===== src/rtl/dff_pkg.sv =====
// Shared types and helper functions for the programmable delay line.
package dff_pkg;

  localparam int unsigned DefWidth = 8;

  // Reference stage layout at the default data width; modules declare a WIDTH-sized twin.
  typedef struct packed {
    logic                valid;
    logic [DefWidth-1:0] data;
  } stage_t;

  function automatic int unsigned clog2(input int unsigned value);
    int unsigned result;
    result = 0;
    while ((64'd1 << result) < 64'(value)) result++;
    return result;
  endfunction

  // A zero delay still costs one register; anything past the last stage saturates.
  function automatic int unsigned clamp_delay(input int unsigned req, input int unsigned depth);
    if (req == 0) return 1;
    if (req > depth) return depth;
    return req;
  endfunction

endpackage


===== src/rtl/dff_stage.sv =====
// One {valid, data} register of the delay line with enable and synchronous valid-clear.
module dff_stage #(
  parameter int unsigned WIDTH = 8
) (
  input  logic             clk_i,
  input  logic             rst_i,
  input  logic             en_i,
  input  logic             clr_i,
  input  logic             valid_i,
  input  logic [WIDTH-1:0] data_i,
  output logic             valid_o,
  output logic [WIDTH-1:0] data_o
);

  logic             valid_q;
  logic [WIDTH-1:0] data_q;

  // Clearing drops only the valid flag; stale data stays masked at the tap.
  always_ff @(posedge clk_i or posedge rst_i) begin
    if (rst_i) begin
      valid_q <= 1'b0;
      data_q  <= '0;
    end else if (clr_i) begin
      valid_q <= 1'b0;
    end else if (en_i) begin
      valid_q <= valid_i;
      data_q  <= data_i;
    end
  end

  assign valid_o = valid_q;
  assign data_o  = data_q;

endmodule


===== src/rtl/dff_delay_line.sv =====
// Runtime-programmable delay line: DEPTH stages, tap at stage D-1, occupancy counter.
module dff_delay_line
  import dff_pkg::*;
#(
  parameter int unsigned WIDTH = 8,
  parameter int unsigned DEPTH = 16,
  localparam int unsigned DW = clog2(DEPTH + 1)
) (
  input  logic             CLK,
  input  logic             RST,
  input  logic             i_en,
  input  logic             i_flush,
  input  logic             i_cfg_we,
  input  logic [DW-1:0]    i_delay,
  input  logic             i_valid,
  input  logic [WIDTH-1:0] i_data,
  output logic             o_valid,
  output logic [WIDTH-1:0] o_data,
  output logic [DW-1:0]    o_delay,
  output logic [DW-1:0]    o_count
);

  logic [DW-1:0] delay_q, delay_d;
  logic [DW-1:0] count_q, count_d;

  // Element 0 is the line input, element i+1 is the output of stage i.
  logic [DEPTH:0]   chain_valid;
  logic [WIDTH-1:0] chain_data [DEPTH+1];

  logic             clr;
  logic             tap_valid;
  logic [WIDTH-1:0] tap_data;

  assign clr            = i_flush | i_cfg_we;
  assign chain_valid[0] = i_valid;
  assign chain_data[0]  = i_data;

  for (genvar i = 0; i < DEPTH; i++) begin : g_stage
    dff_stage #(
      .WIDTH(WIDTH)
    ) u_stage (
      .clk_i  (CLK),
      .rst_i  (RST),
      .en_i   (i_en),
      .clr_i  (clr),
      .valid_i(chain_valid[i]),
      .data_i (chain_data[i]),
      .valid_o(chain_valid[i+1]),
      .data_o (chain_data[i+1])
    );
  end

  always_comb begin
    tap_valid = 1'b0;
    tap_data  = '0;
    for (int unsigned i = 1; i <= DEPTH; i++) begin
      if (delay_q == DW'(i)) begin
        tap_valid = chain_valid[i];
        tap_data  = chain_data[i];
      end
    end
  end

  always_comb begin
    delay_d = delay_q;
    count_d = count_q;
    if (i_cfg_we) begin
      delay_d = DW'(clamp_delay(32'(i_delay), DEPTH));
    end
    if (clr) begin
      count_d = '0;
    end else if (i_en) begin
      // Sample entering stage 0 vs. sample leaving the tap on the same edge.
      count_d = count_q + DW'(i_valid) - DW'(tap_valid);
    end
  end

  always_ff @(posedge CLK or posedge RST) begin
    if (RST) begin
      delay_q <= DW'(DEPTH);
      count_q <= '0;
    end else begin
      delay_q <= delay_d;
      count_q <= count_d;
    end
  end

  assign o_valid = tap_valid;
  assign o_data  = tap_valid ? tap_data : '0;
  assign o_delay = delay_q;
  assign o_count = count_q;

endmodule

===== config.mk =====
export PLATFORM = asap7
export DESIGN_NAME = dff_delay_line
export DESIGN_NICKNAME = d
export VERILOG_FILES = /design/src/rtl/dff_pkg.sv /design/src/rtl/dff_stage.sv /design/src/rtl/dff_delay_line.sv
export SDC_FILE = /design/constraint.sdc
export NUM_CORES = 1
export LEC_CHECK = 0
export BUFFER_PORTS_ARGS = -buffer_cell BUFx2_ASAP7_75t_R
export CAP_MARGIN = 40
export CORE_UTILIZATION = 42
export CORNER = TC
export CTS_CLUSTER_SIZE = 16
export DETAILED_ROUTE_END_ITERATION = 8
export PLACE_DENSITY = 0.65
export SYNTH_ARGS = -nofsm -noshare
export SYNTH_HDL_FRONTEND = slang
export SYNTH_SLANG_ARGS = --single-unit

===== constraint.sdc =====
# times in ps, capacitances in fF
create_clock -name CLK -period 920 [get_ports CLK]
set_input_delay 184 -clock CLK [delete_from_list [all_inputs] [get_ports CLK]]
set_output_delay 184 -clock CLK [all_outputs]
set_load 1 [all_outputs]

Word level (Yosys, flattened, before mapping)
Index checks and enable logic that the tools add are counted.
{ "totals": {"register_bits": 154, "output_inout_bits": 19, "input_bits": 19, "word_cells": 134} }
{ "op_classes": {"bitwise_logic": 2, "mux": 76, "n_lt_le_gt_ge": 1, "n_reduce_logical": 3, "eq_ne": 16, "addsub": 2} }
{ "ops": {"columns": ["operator", "n"], "rows": [
  ["$mux 8", 17],
  ["$mux 1", 54],
  ["$eq 5x4->1 const B", 8],
  ["$mux 5", 5],
  ["$eq 5x3->1 const B", 4],
  ["$eq 5x2->1 const B", 2],
  ["$add 5x1->5", 1],
  ["$eq 5x1->1 const B", 1],
  ["$eq 5x5->1 const B", 1],
  ["$gt 5x5->1 const B", 1],
  ["$logic_not 5->1", 1],
  ["$sub 5x1->5", 1],
  ["$reduce_and 2->1", 1],
  ["$reduce_bool 2->1", 1],
  ["$not 1->1", 1],
  ["$or 1x1->1", 1]
]} }

Longest topological paths before layout
Gate-level depths: netlist of run 1.
{ "logic_depth": {"depth_word": 20, "depth_mapped": 16, "ltp_nobuf": 14} }

Modules after synthesis
Synthesis of run 1 repeated with hierarchy kept, for this count alone.
{ "unflattened": {"cells_unflattened": 901, "area_unflattened_um2": 124.426} }
{ "modules_own_cells": {"columns": ["module", "n_inst", "area_each_um2", "cells_each", "seq_area_each_um2"], "rows": [
  ["dff_stage", 16, 6.036, 42, 3.412],
  ["dff_delay_line", 1, 27.848, 229, 3.791]
]} }

Least setup slack after synthesis of run 1
No wires, ideal clock.
{ "synth_timing": {"path_type": "reg2out", "from": "register delay_q[4], in the netlist o_delay[4]", "to": "output port o_data[6]", "path_stages_with_launch": 10, "n_path_buf": 1, "path_slack_ps": 373.2, "required_time_ps": 736.0, "arrival_ps": 362.8, "cell_sequence": "DFFASRHQNx1 BUFx12f NAND2x1 OR4x1 OA22x2 OA211x2 AO221x1 OA211x2 OR5x1 AOI21x1"} }
{ "synth_between": {"elab_chain_len": 18, "elab_cells_between_ends": 49, "cone_classes": "eq/ne: 16; mux: 33"} }
{ "synth_rtl": {"columns": ["element", "line_no", "text"], "rows": [
  ["start: declaration", "dff_delay_line.sv:23", "logic [DW-1:0] delay_q, delay_d;"],
  ["start signal: assignment", "dff_delay_line.sv:80", "delay_q <= DW'(DEPTH);"],
  ["start signal: assignment", "dff_delay_line.sv:83", "delay_q <= delay_d;"],
  ["$eq 5x1->1", "dff_delay_line.sv:57", "if (delay_q == DW'(i)) begin"],
  ["$mux 8 or $mux 1 (tied branches) (16 in a row)", "dff_delay_line.sv:57", null],
  ["$mux 8 *", "dff_delay_line.sv:89", "assign o_data = tap_valid ? tap_data : '0;"],
  ["end: declaration", "dff_delay_line.sv:18", "output logic [WIDTH-1:0] o_data,"]
]} }
Every way passes the cells marked *; elsewhere a longest branch is shown, timed or not.

Worst setup path after layout of run 1
{ "layout_timing": {"from": "register delay_q[1], in the netlist o_delay[1]", "to": "output port o_data[6]"} }
The elaborated chain is that of the path after synthesis.

==> impl_metrics.csv, run 1 <==
group,metric,value,unit
run_status,status,"finished, final reports clean",
placement,place_ws,293,ps
route,routed-via-count,7988,
final_layout,drive_above_1_share,0.211,
logic_synthesis,yosysTopAreaCell,"DFFASRHQNx1",
cts,clk_latency,85,ps
sta,max-slew-margin-rel,0.238,
pwr,intPower,323,uW
placement,placed_area,125,sq um
logic_synthesis,syn_avg_cell_area,0.165,sq um
route,totalWireLength,2.36,mm
cts,cts-root-buf,"BUFx4",
worst_setup_path,end_kind,"output pin",
sta,maxSlewViolCount,0,
logic_synthesis,synthCells,705,
logic_synthesis,synth_most_common_cell,"DFFASRHQNx1",
grt,grt_max_degree,129,
placement,dp_hpwl,1.52,mm
cts,cts_buffers,17,
placement,portBuffers,37,
die,start_util,0.425,
die,coreArea,273,sq um
sta,period_minus_slack,720,ps
route,via_per_inst,8.03,
cts,cts_tree,"built",
pwr,p_seq_frac,0.483,
pwr,vdd_drop_max,2.38,mV
final_layout,antenna_cells,0,
cts,clk_path_buf_depth,2,
worst_setup_path,cp.required,736,ps
job,cap_viol_max_count,0,
cts,cts_sinks,154,
grt,overflow,0,
worst_setup_path,critPathArrivalTime,536,ps
sta,setup-tns-final,0,ps
cts,ctsHoldBuffers,0,
pwr,pwr_density_cell,3600,nW/um^2
pwr,p_leak,99.4,nW
die,pin_count,38,
logic_synthesis,syn_area,116,sq um
logic_synthesis,synthFlopType,"DFFASRHQNx1",
sta,fin_crit_sh,0.782,
pwr,power_frac_comb,0.139,
die,die_h,18.6,um
final_layout,final_area,131,sq um
die,dieWidth,18.6,um
logic_synthesis,ys_ff_latch,154,
logic_synthesis,ys_types,39,
sta,hold_viol,0,
grt,grt_usage,0.0831,
sta,max_freq,1390,MHz
route,wl_per_cell,2.38,um
placement,gp_congestion,0.544,
sta,setup_violations,0,
sta,rsz0062_at_grt,"false",
die,num_rows,61,
cts,postCtsSetupRepairBufs,0,
min_path,worstHoldPathType,"reg2reg",
grt,grt_pass1_vias,6906,
logic_synthesis,ys_warn_count,1,
route,drc,0,
final_layout,fin_util,0.481,
sta,fin_ws,200,ps
cts,clk_pin_slew,17,ps
logic_synthesis,yosysSeqAreaShare,0.503,
cts,htreeDepth,4,
final_layout,syn_to_final_growth,13.1,%
pwr,p_clk_frac,0.378,
worst_setup_path,startpoint_type,"flip-flop",
final_layout,nets,880,
final_layout,n_fill_cell,1402,
route,ant_nets,0,
worst_setup_path,critPathKind,"reg2out",
die,dieArea,347,sq um
sta,worst_pin_slew,244,ps
pwr,p_sw,150,uW
cts,cts_resized,0,
logic_synthesis,synthTopCellsByArea,"DFFASRHQNx1, AOI21x1, AND3x1, OA222x2, BUFx2",
pwr,switching_share,0.318,
worst_setup_path,path_max_fanout,13,
route,dr.pass1.iters,4,
route,drt_iter0_markers,324,
logic_synthesis,synth_top_cells_by_count,"DFFASRHQNx1, AOI21x1, AND3x1",
logic_synthesis,synth_top_area_share,0.503,
sta,clock_skew,5.51,ps
grt,grt_pass1_wl,3.72,mm
logic_synthesis,async_flop_share,1.00,
state kept, by name, summed over array words and instances (netlist names):
signal and count:
g_stage.u_stage.data_o 128, g_stage.u_stage.valid_o 16, o_count 5, o_delay 5
final timing paths:
check / depth (start not counted) / endpoint / startpoint / slack, ps
max: 8 / o_data[6] / o_delay[1]$_DFFE_PP0P_ / 200
min: 1 / g_stage[11].u_stage.valid_o$_DFFE_PP0P_ / g_stage[10].u_stage.valid_o$_DFFE_PP0P_ / 57
max reg2reg: 14 / o_count[4]$_DFFE_PP0P_ / o_delay[1]$_DFFE_PP0P_ / 321
min reg2reg: 1 / g_stage[11].u_stage.valid_o$_DFFE_PP0P_ / g_stage[10].u_stage.valid_o$_DFFE_PP0P_ / 57
max in group asynchronous: 4 / o_count[3]$_DFFE_PP0P_ / RST / 642
min in group asynchronous: 2 / g_stage[2].u_stage.data_o[0]$_DFFE_PP0P_ / RST / 114
metrics by stage:
step	power (mW)	cells	hold slack, ps
6_report	0.473	995	56.6
5_1_grt	0.487	995	57.7
4_1_cts	0.474	993	56.6
3_5_place_dp	0.298	961	57.1
3_3_place_gp	0.297	961	56.5
2_1_floorplan	0.289	858	55.0
power by group through the flow:
stage | combinational (mW) | sequential (mW) | clock (mW)
2_1_floorplan | 0.0612 | 0.227 | 0
3_3_place_gp | 0.0642 | 0.233 | 0
4_1_cts | 0.0649 | 0.229 | 0.180
5_1_grt | 0.0698 | 0.230 | 0.187
6_report | 0.0659 | 0.228 | 0.179
3_5_place_dp | 0.0648 | 0.233 | 0
cell usage in the layout (no fill, tap or decap), types with 4 or more instances in the layout:
cell | netlist | layout
DFFASRHQNx1 | 154 | 154
TIEHIx1 | 1 | 154
AOI21x1 | 129 | 129
AND3x1 | 126 | 126
BUFx2 | 50 | 36
OA222x2 | 23 | 23
AO21x1 | 19 | 19
NAND2x1 | 18 | 18
OA21x2 | 18 | 18
OA211x2 | 18 | 18
BUFx10 | 0 | 18
INVx1 | 16 | 15
OR4x1 | 15 | 15
OAI22x1 | 15 | 15
AND2x2 | 12 | 12
OR2x2 | 11 | 11
OR5x1 | 9 | 9
OR3x1 | 9 | 9
OA22x2 | 8 | 8
AO222x2 | 7 | 7
NOR2x1 | 6 | 6
AO22x1 | 5 | 5
INVx4 | 0 | 5
OAI21x1 | 4 | 4
INVx6 | 0 | 4
BUFx3 | 5 | 4
layer usage:
| layer | track usage | routed length [um] |
|---|---|---|
| M4 | 0.0161 | 174 |
| M7 | 0 | 0 |
| M3 | 0.166 | 1220 |
| M5 | 0.0167 | 36 |
| M6 | 0 | 0 |
| M2 | 0.210 | 938 |
final cells by class:
type | count | area [sq um] | area share
multi-input combinational | 467 | 51.4 | 0.392
clock buffer | 19 | 3.75 | 0.0285
clock inverter | 13 | 1.95 | 0.0149
tie | 154 | 6.74 | 0.0513
timing repair buffer | 45 | 4.34 | 0.0331
tap | 122 | 3.56 | 0.0271
inverter | 21 | 1.14 | 0.00866
sequential | 154 | 58.4 | 0.445
logic make-up (layout without fill, tap and decap cells):
group | after synthesis | count (layout) | share of synthesized area
DFF | 154 | 154 | 0.503
other | 1 | 154 | 0.000377
xor gates and xnor gates | 2 | 2 | 0.00276
adders and majority gates | 1 | 1 | 0.00176
and+or+nand+nor | 211 | 211 | 0.167
buffers and inverters | 83 | 98 | 0.0539
AOI/OAI and AO/OA | 253 | 253 | 0.271
critical path, cell delays in order (launching register included):
cell and delay (ps):
DFFASRHQNx1 99, INVx1 61, NAND2x1 69, NOR2x1 55, AO221x1 41, OA211x2 36
OR5x1 48, AOI21x1 15, BUFx2 23
No activity file was read; power rests on OpenSTA's default activity.
==> run 2: changes to the inputs <==
==> constraint.sdc (replaced) <==
# times in ps, capacitances in fF
create_clock -name CLK -period 745 [get_ports CLK]
set_input_delay 149 -clock CLK [delete_from_list [all_inputs] [get_ports CLK]]
set_output_delay 149 -clock CLK [all_outputs]
set_load 1 [all_outputs]
==> run 2 against run 1 <==
  * The flow now finishes with violations (max-slew violations)
  * Clock power increased by 26%
  * Critical path depth stayed put
  * Non-clock buffer count fell by 2
  * First-iteration DRC count is 22% lower
  * Register-to-register slack lost 170 ps
  * Critical path type unchanged
  * Largest cell class unchanged
  * Largest power group unchanged
  * Highest routed layer unchanged
==> impl_metrics.csv, run 2 (synthesis results as in run 1) <==
group,metric,value,unit
worst_setup_path,end_kind,"output pin",
final_layout,largest_reg_flops,128,
sta,clock_skew,5.89,ps
sta,max_freq,1460,MHz
sta,hold-worst-slack,57.4,ps
worst_setup_path,cp.required,596,ps
cts,ctsHoldBuffers,0,
min_path,worstHoldPathType,"reg2reg",
route,wl_per_cell,2.38,um
worst_setup_path,rr_worst_depth,14,
placement,placed_area,125,sq um
placement,gp_congestion,0.564,
cts,clk_latency,86,ps
worst_setup_path,r2r_end,"o_count[4]$_DFFE_PP0P_",
route,totalWireLength,2.37,mm
cts,postCtsSetupRepairBufs,0,
cts,cts_resized,0,
grt,grt_max_degree,103,
pwr,pwr_density_cell,4490,nW/um^2
worst_setup_path,startpoint_type,"flip-flop",
final_layout,nets,878,
worst_setup_path,path_max_fanout,13,
die,coreArea,273,sq um
worst_setup_path,crit_end,"o_data[6]",
sta,max-slew-margin-rel,-0.0388,
pwr,vdd_drop_max,2.13,mV
placement,dp_hpwl,1.55,mm
pwr,total_power,589,uW
die,pin_count,38,
run_status,status,"finished with violations",
sta,worst_pin_slew,332,ps
cts,cts_sinks,154,
worst_setup_path,r2r_setup_slack,151,ps
final_layout,antenna_cells,0,
die,die_h,18.6,um
worst_setup_path,critPathArrivalTime,536,ps
route,drt_iter0_markers,253,
route,routed-via-count,7870,
route,m4_length,188,um
sta,setup-tns-final,0,ps
final_layout,drive_above_1_share,0.209,
grt,grt_usage,0.0845,
route,ant_nets,0,
sta,period_minus_slack,685,ps
job,cap_viol_max_count,0,
sta,setup_violations,0,
worst_setup_path,cp-startpoint,"o_delay[1]$_DFFE_PP0P_",
run_status,failed_checks,"max-slew violations",
route,dr_wl_m3,1.23,mm
final_layout,n_fill_cell,1363,
die,num_rows,61,
route,dr.pass1.iters,4,
sta,hold_viol,0,
cts,cts_tree,"built",
route,wl_m2,906,um
die,dieWidth,18.6,um
route,via_per_inst,7.93,
die,dieArea,347,sq um
final_layout,final_area,131,sq um
cts,clk_pin_slew,18,ps
cts,cts-root-buf,"BUFx4",
worst_setup_path,critPathKind,"reg2out",
grt,overflow,0,
sta,fin_crit_sh,0.919,
sta,rsz0062_at_grt,"false",
final_layout,final_cell_mix,"DFFASRHQNx1, TIEHIx1, AOI21x1, AND3x1, BUFx2",
min_path,hold_depth,1,
cts,htreeDepth,4,
worst_setup_path,rr_startpoint,"o_delay[0]$_DFFE_PP0P_",
cts,clk_path_buf_depth,2,
final_layout,syn_to_final_growth,12.8,%
sta,maxSlewViolCount,25,
pwr,p_leak,97.9,nW
cts,cts_buffers,17,
grt,grt_pass1_vias,7039,
grt,grt_pass1_wl,3.80,mm
route,drc,0,
die,start_util,0.425,
placement,portBuffers,37,
==> run 2: power by group <==
group          total, mW  internal (mW)  leakage [nW]  switching [mW]
combinational     0.0803         0.0343          60.7          0.0459
clock              0.226          0.113          7.35           0.114
sequential         0.282          0.249          29.9          0.0335
==> run 2: through the flow <==
| stage | std cells | setup slack [ps] | util |
|---|---|---|---|
| 3_3_place_gp | 961 | 158 | 0.457 |
| 3_5_place_dp | 961 | 155 | 0.457 |
| 4_1_cts | 993 | 61.7 | 0.480 |
| 5_1_grt | 993 | 37.8 | 0.480 |
| 2_1_floorplan | 858 | 10.4 | - |
| 6_report | 993 | 60.2 | 0.480 |
==> run 2: how the worst min path moves through the flow <==
| stage | slack (ps) | endpoint | from |
|---|---|---|---|
| 5_1_grt | 59 | g_stage[15].u_stage.data_o[3]$_DFFE_PP0P_ | g_stage[15].u_stage.data_o[3]$_DFFE_PP0P_ |
| 2_1_floorplan | 55 | g_stage[15].u_stage.valid_o$_DFFE_PP0P_ | g_stage[15].u_stage.valid_o$_DFFE_PP0P_ |
| 3_3_place_gp | 58 | g_stage[15].u_stage.valid_o$_DFFE_PP0P_ | g_stage[15].u_stage.valid_o$_DFFE_PP0P_ |
| 6_report | 57 | g_stage[15].u_stage.valid_o$_DFFE_PP0P_ | g_stage[15].u_stage.valid_o$_DFFE_PP0P_ |
| 3_5_place_dp | 58 | g_stage[15].u_stage.valid_o$_DFFE_PP0P_ | g_stage[15].u_stage.valid_o$_DFFE_PP0P_ |
| 4_1_cts | 57 | g_stage[15].u_stage.valid_o$_DFFE_PP0P_ | g_stage[15].u_stage.valid_o$_DFFE_PP0P_ |
==> run 2: per-layer routing <==
layer  GRT usage  share of wire
M7             0              0
M6             0              0
M5        0.0171          0.015
M4        0.0189          0.079
M3         0.171           0.52
M2         0.207           0.38
==> run 2: worst max-delay path: stages, from the launching register on <==
cell         delay [ps]
DFFASRHQNx1          99
INVx1                61
NAND2x1              69
NOR2x1               55
AO221x1              42
OA211x2              36
OR5x1                48
AOI21x1              15
BUFx2                23
==> run 2: area by class of cell <==
| type | count | area (sq um) | share of cell area |
|---|---|---|---|
| clock buffer | 19 | 3.62 | 0.0276 |
| clock inverter | 13 | 2.58 | 0.0197 |
| inverter | 21 | 1.14 | 0.00868 |
| multi-input combinational | 467 | 51.4 | 0.392 |
| sequential | 154 | 58.4 | 0.446 |
| tap | 122 | 3.56 | 0.0272 |
| tie | 154 | 6.74 | 0.0514 |
| timing repair buffer | 43 | 3.59 | 0.0274 |
==> run 3: changes to the inputs <==
--- a/config.mk
+++ b/config.mk
@@ -5,13 +5,14 @@
 export SDC_FILE = /design/constraint.sdc
 export NUM_CORES = 1
 export LEC_CHECK = 0
-export BUFFER_PORTS_ARGS = -buffer_cell BUFx2_ASAP7_75t_R
 export CAP_MARGIN = 40
+export CORE_MARGIN = 1
 export CORE_UTILIZATION = 42
 export CORNER = TC
 export CTS_CLUSTER_SIZE = 16
 export DETAILED_ROUTE_END_ITERATION = 8
-export PLACE_DENSITY = 0.65
+export DONT_BUFFER_PORTS = 1
+export PLACE_DENSITY = 0.64
 export SYNTH_ARGS = -nofsm -noshare
 export SYNTH_HDL_FRONTEND = slang
 export SYNTH_SLANG_ARGS = --single-unit
==> run 3 against run 2 <==
  * The run now ends clean
  * Clock skew increased by 0.61 ps
  * Largest cell class unchanged
  * Critical path depth fell by 1
  * Critical endpoint unchanged
  * Via count decreased by 1.8%
  * Total power is 2.1% lower
  * Die area unchanged
  * Clock power shrank 3%
==> impl_metrics.csv, run 3 (synthesis results as in run 1) <==
group,metric,value,unit
worst_setup_path,critPathKind,"reg2out",
sta,period_minus_slack,676,ps
route,totalWireLength,2.35,mm
cts,clk_path_buf_depth,2,
route,dr.pass1.iters,4,
sta,hold_viol,0,
min_path,worstHoldPathType,"in2reg",
final_layout,largest_reg_flops,128,
cts,htreeDepth,4,
sta,rsz0062_at_grt,"false",
route,ant_nets,0,
final_layout,final_cell_mix,"DFFASRHQNx1, TIEHIx1, AOI21x1, AND3x1, OA222x2",
sta,max_freq,1480,MHz
pwr,pwr_density_cell,4510,nW/um^2
cts,ctsHoldBuffers,0,
die,die_h,18.6,um
worst_setup_path,critPathMaxStageDelay,101,ps
die,coreArea,273,sq um
final_layout,syn_to_final_growth,9.97,%
sta,clock_skew,6.50,ps
die,pin_count,38,
sta,setup_violations,0,
grt,grt_pass1_wl,3.74,mm
placement,gp_congestion,0.554,
job,cap_viol_max_count,0,
sta,max-slew-margin-rel,0.163,
sta,maxSlewViolCount,0,
route,drc,0,
grt,grt_usage,0.0840,
cts,cts_sinks,154,
worst_setup_path,cp.required,596,ps
grt,grt_pass1_vias,6744,
route,via_per_inst,8.08,
die,dieArea,347,sq um
pwr,p_leak,94.4,nW
worst_setup_path,worst-path-buf-inv,1,
die,num_rows,61,
final_layout,nets,841,
cts,cts_resized,0,
route,wl_per_cell,2.46,um
cts,postCtsSetupRepairBufs,0,
cts,cts-root-buf,"BUFx4",
worst_setup_path,crit_family,"simple AND/OR/NAND/NOR gates",
sta,fin_crit_sh,0.907,
worst_setup_path,path_max_fanout,13,
worst_setup_path,startpoint_type,"flip-flop",
worst_setup_path,cp_slowest_cell,"DFFASRHQNx1",
sta,worst_pin_slew,268,ps
sta,hold-worst-slack,55.9,ps
placement,dp_hpwl,1.53,mm
grt,overflow,0,
cts,clk_latency,87,ps
final_layout,n_fill_cell,1328,
route,drt_iter0_markers,237,
cts,clk_pin_slew,17,ps
cts,cts_tree,"built",
worst_setup_path,critPathArrivalTime,527,ps
run_status,status,"finished, final reports clean",
route,routed-via-count,7728,
worst_setup_path,path_cells,"INVx1, NAND2x1, NOR2x1, AO221x1, OA211x2, OR5x1, AOI21x1",
grt,grt_max_degree,126,
worst_setup_path,end_kind,"output pin",
sta,setup-tns-final,0,ps
pwr,vdd_drop_max,2.10,mV
final_layout,drive_above_1_share,0.174,
die,dieWidth,18.6,um
placement,portBuffers,0,
final_layout,antenna_cells,0,
die,start_util,0.425,
cts,cts_buffers,17,
==> run 3: cell count changes in the layout (fill, tap and decap cells not counted), sizes merged <==
cell and change:
INV +3, CKINVDC -3, BUF -37
==> run 3: metrics by stage <==
stage          worst slack [ps]  total power, mW   util  instances  cell area [sq um]
2_1_floorplan              10.4            0.356      -        858                123
3_3_place_gp                156            0.360  0.446        923                122
3_5_place_dp                149            0.361  0.446        923                122
4_1_cts                    70.8            0.577  0.466        955                127
5_1_grt                    49.9            0.591  0.468        956                128
6_report                   69.4            0.576  0.468        956                128
==> run 3: report_power, final <==
group	internal (mW)	switching (mW)	total [mW]	leakage (nW)
sequential	0.249	0.0333	0.282	29.9
clock	0.111	0.109	0.220	7.07
combinational	0.0323	0.0417	0.0741	57.5
total	0.392	0.184	0.576	94.4
==> run 3: path summary, 6_finish.rpt <==
path / start / end / slack (ps) / cells after the start
max in group asynchronous: RST / o_delay[4]$_DFFE_PP1P_ / 495 / 3
min in group asynchronous: RST / g_stage[6].u_stage.data_o[0]$_DFFE_PP0P_ / 58 / 1
min reg2reg: g_stage[9].u_stage.valid_o$_DFFE_PP0P_ / g_stage[9].u_stage.valid_o$_DFFE_PP0P_ / 58 / 1
max reg2reg: o_delay[1]$_DFFE_PP0P_ / o_count[4]$_DFFE_PP0P_ / 143 / 14
min: i_cfg_we / o_delay[0]$_DFFE_PP0P_ / 56 / 1
max: o_delay[1]$_DFFE_PP0P_ / o_data[6] / 69 / 7
==> run 3: cell type report <==
type / instances / area [sq um] / area share
Tie cell: 154 / 6.74 / 0.0528
Clock inverter: 13 / 1.75 / 0.0137
Multi-Input combinational cell: 467 / 51.4 / 0.403
Inverter: 21 / 1.14 / 0.00891
Timing Repair Buffer: 6 / 1.05 / 0.00822
Sequential cell: 154 / 58.4 / 0.457
Tap cell: 122 / 3.56 / 0.0279
Clock buffer: 19 / 3.65 / 0.0286
==> run 3: per-layer routing <==
metal  global-route usage  wire [um]
M2                  0.213        943
M7                      0          0
M3                  0.162       1180
M5                 0.0176         46
M4                 0.0211        179
M6                      0          0
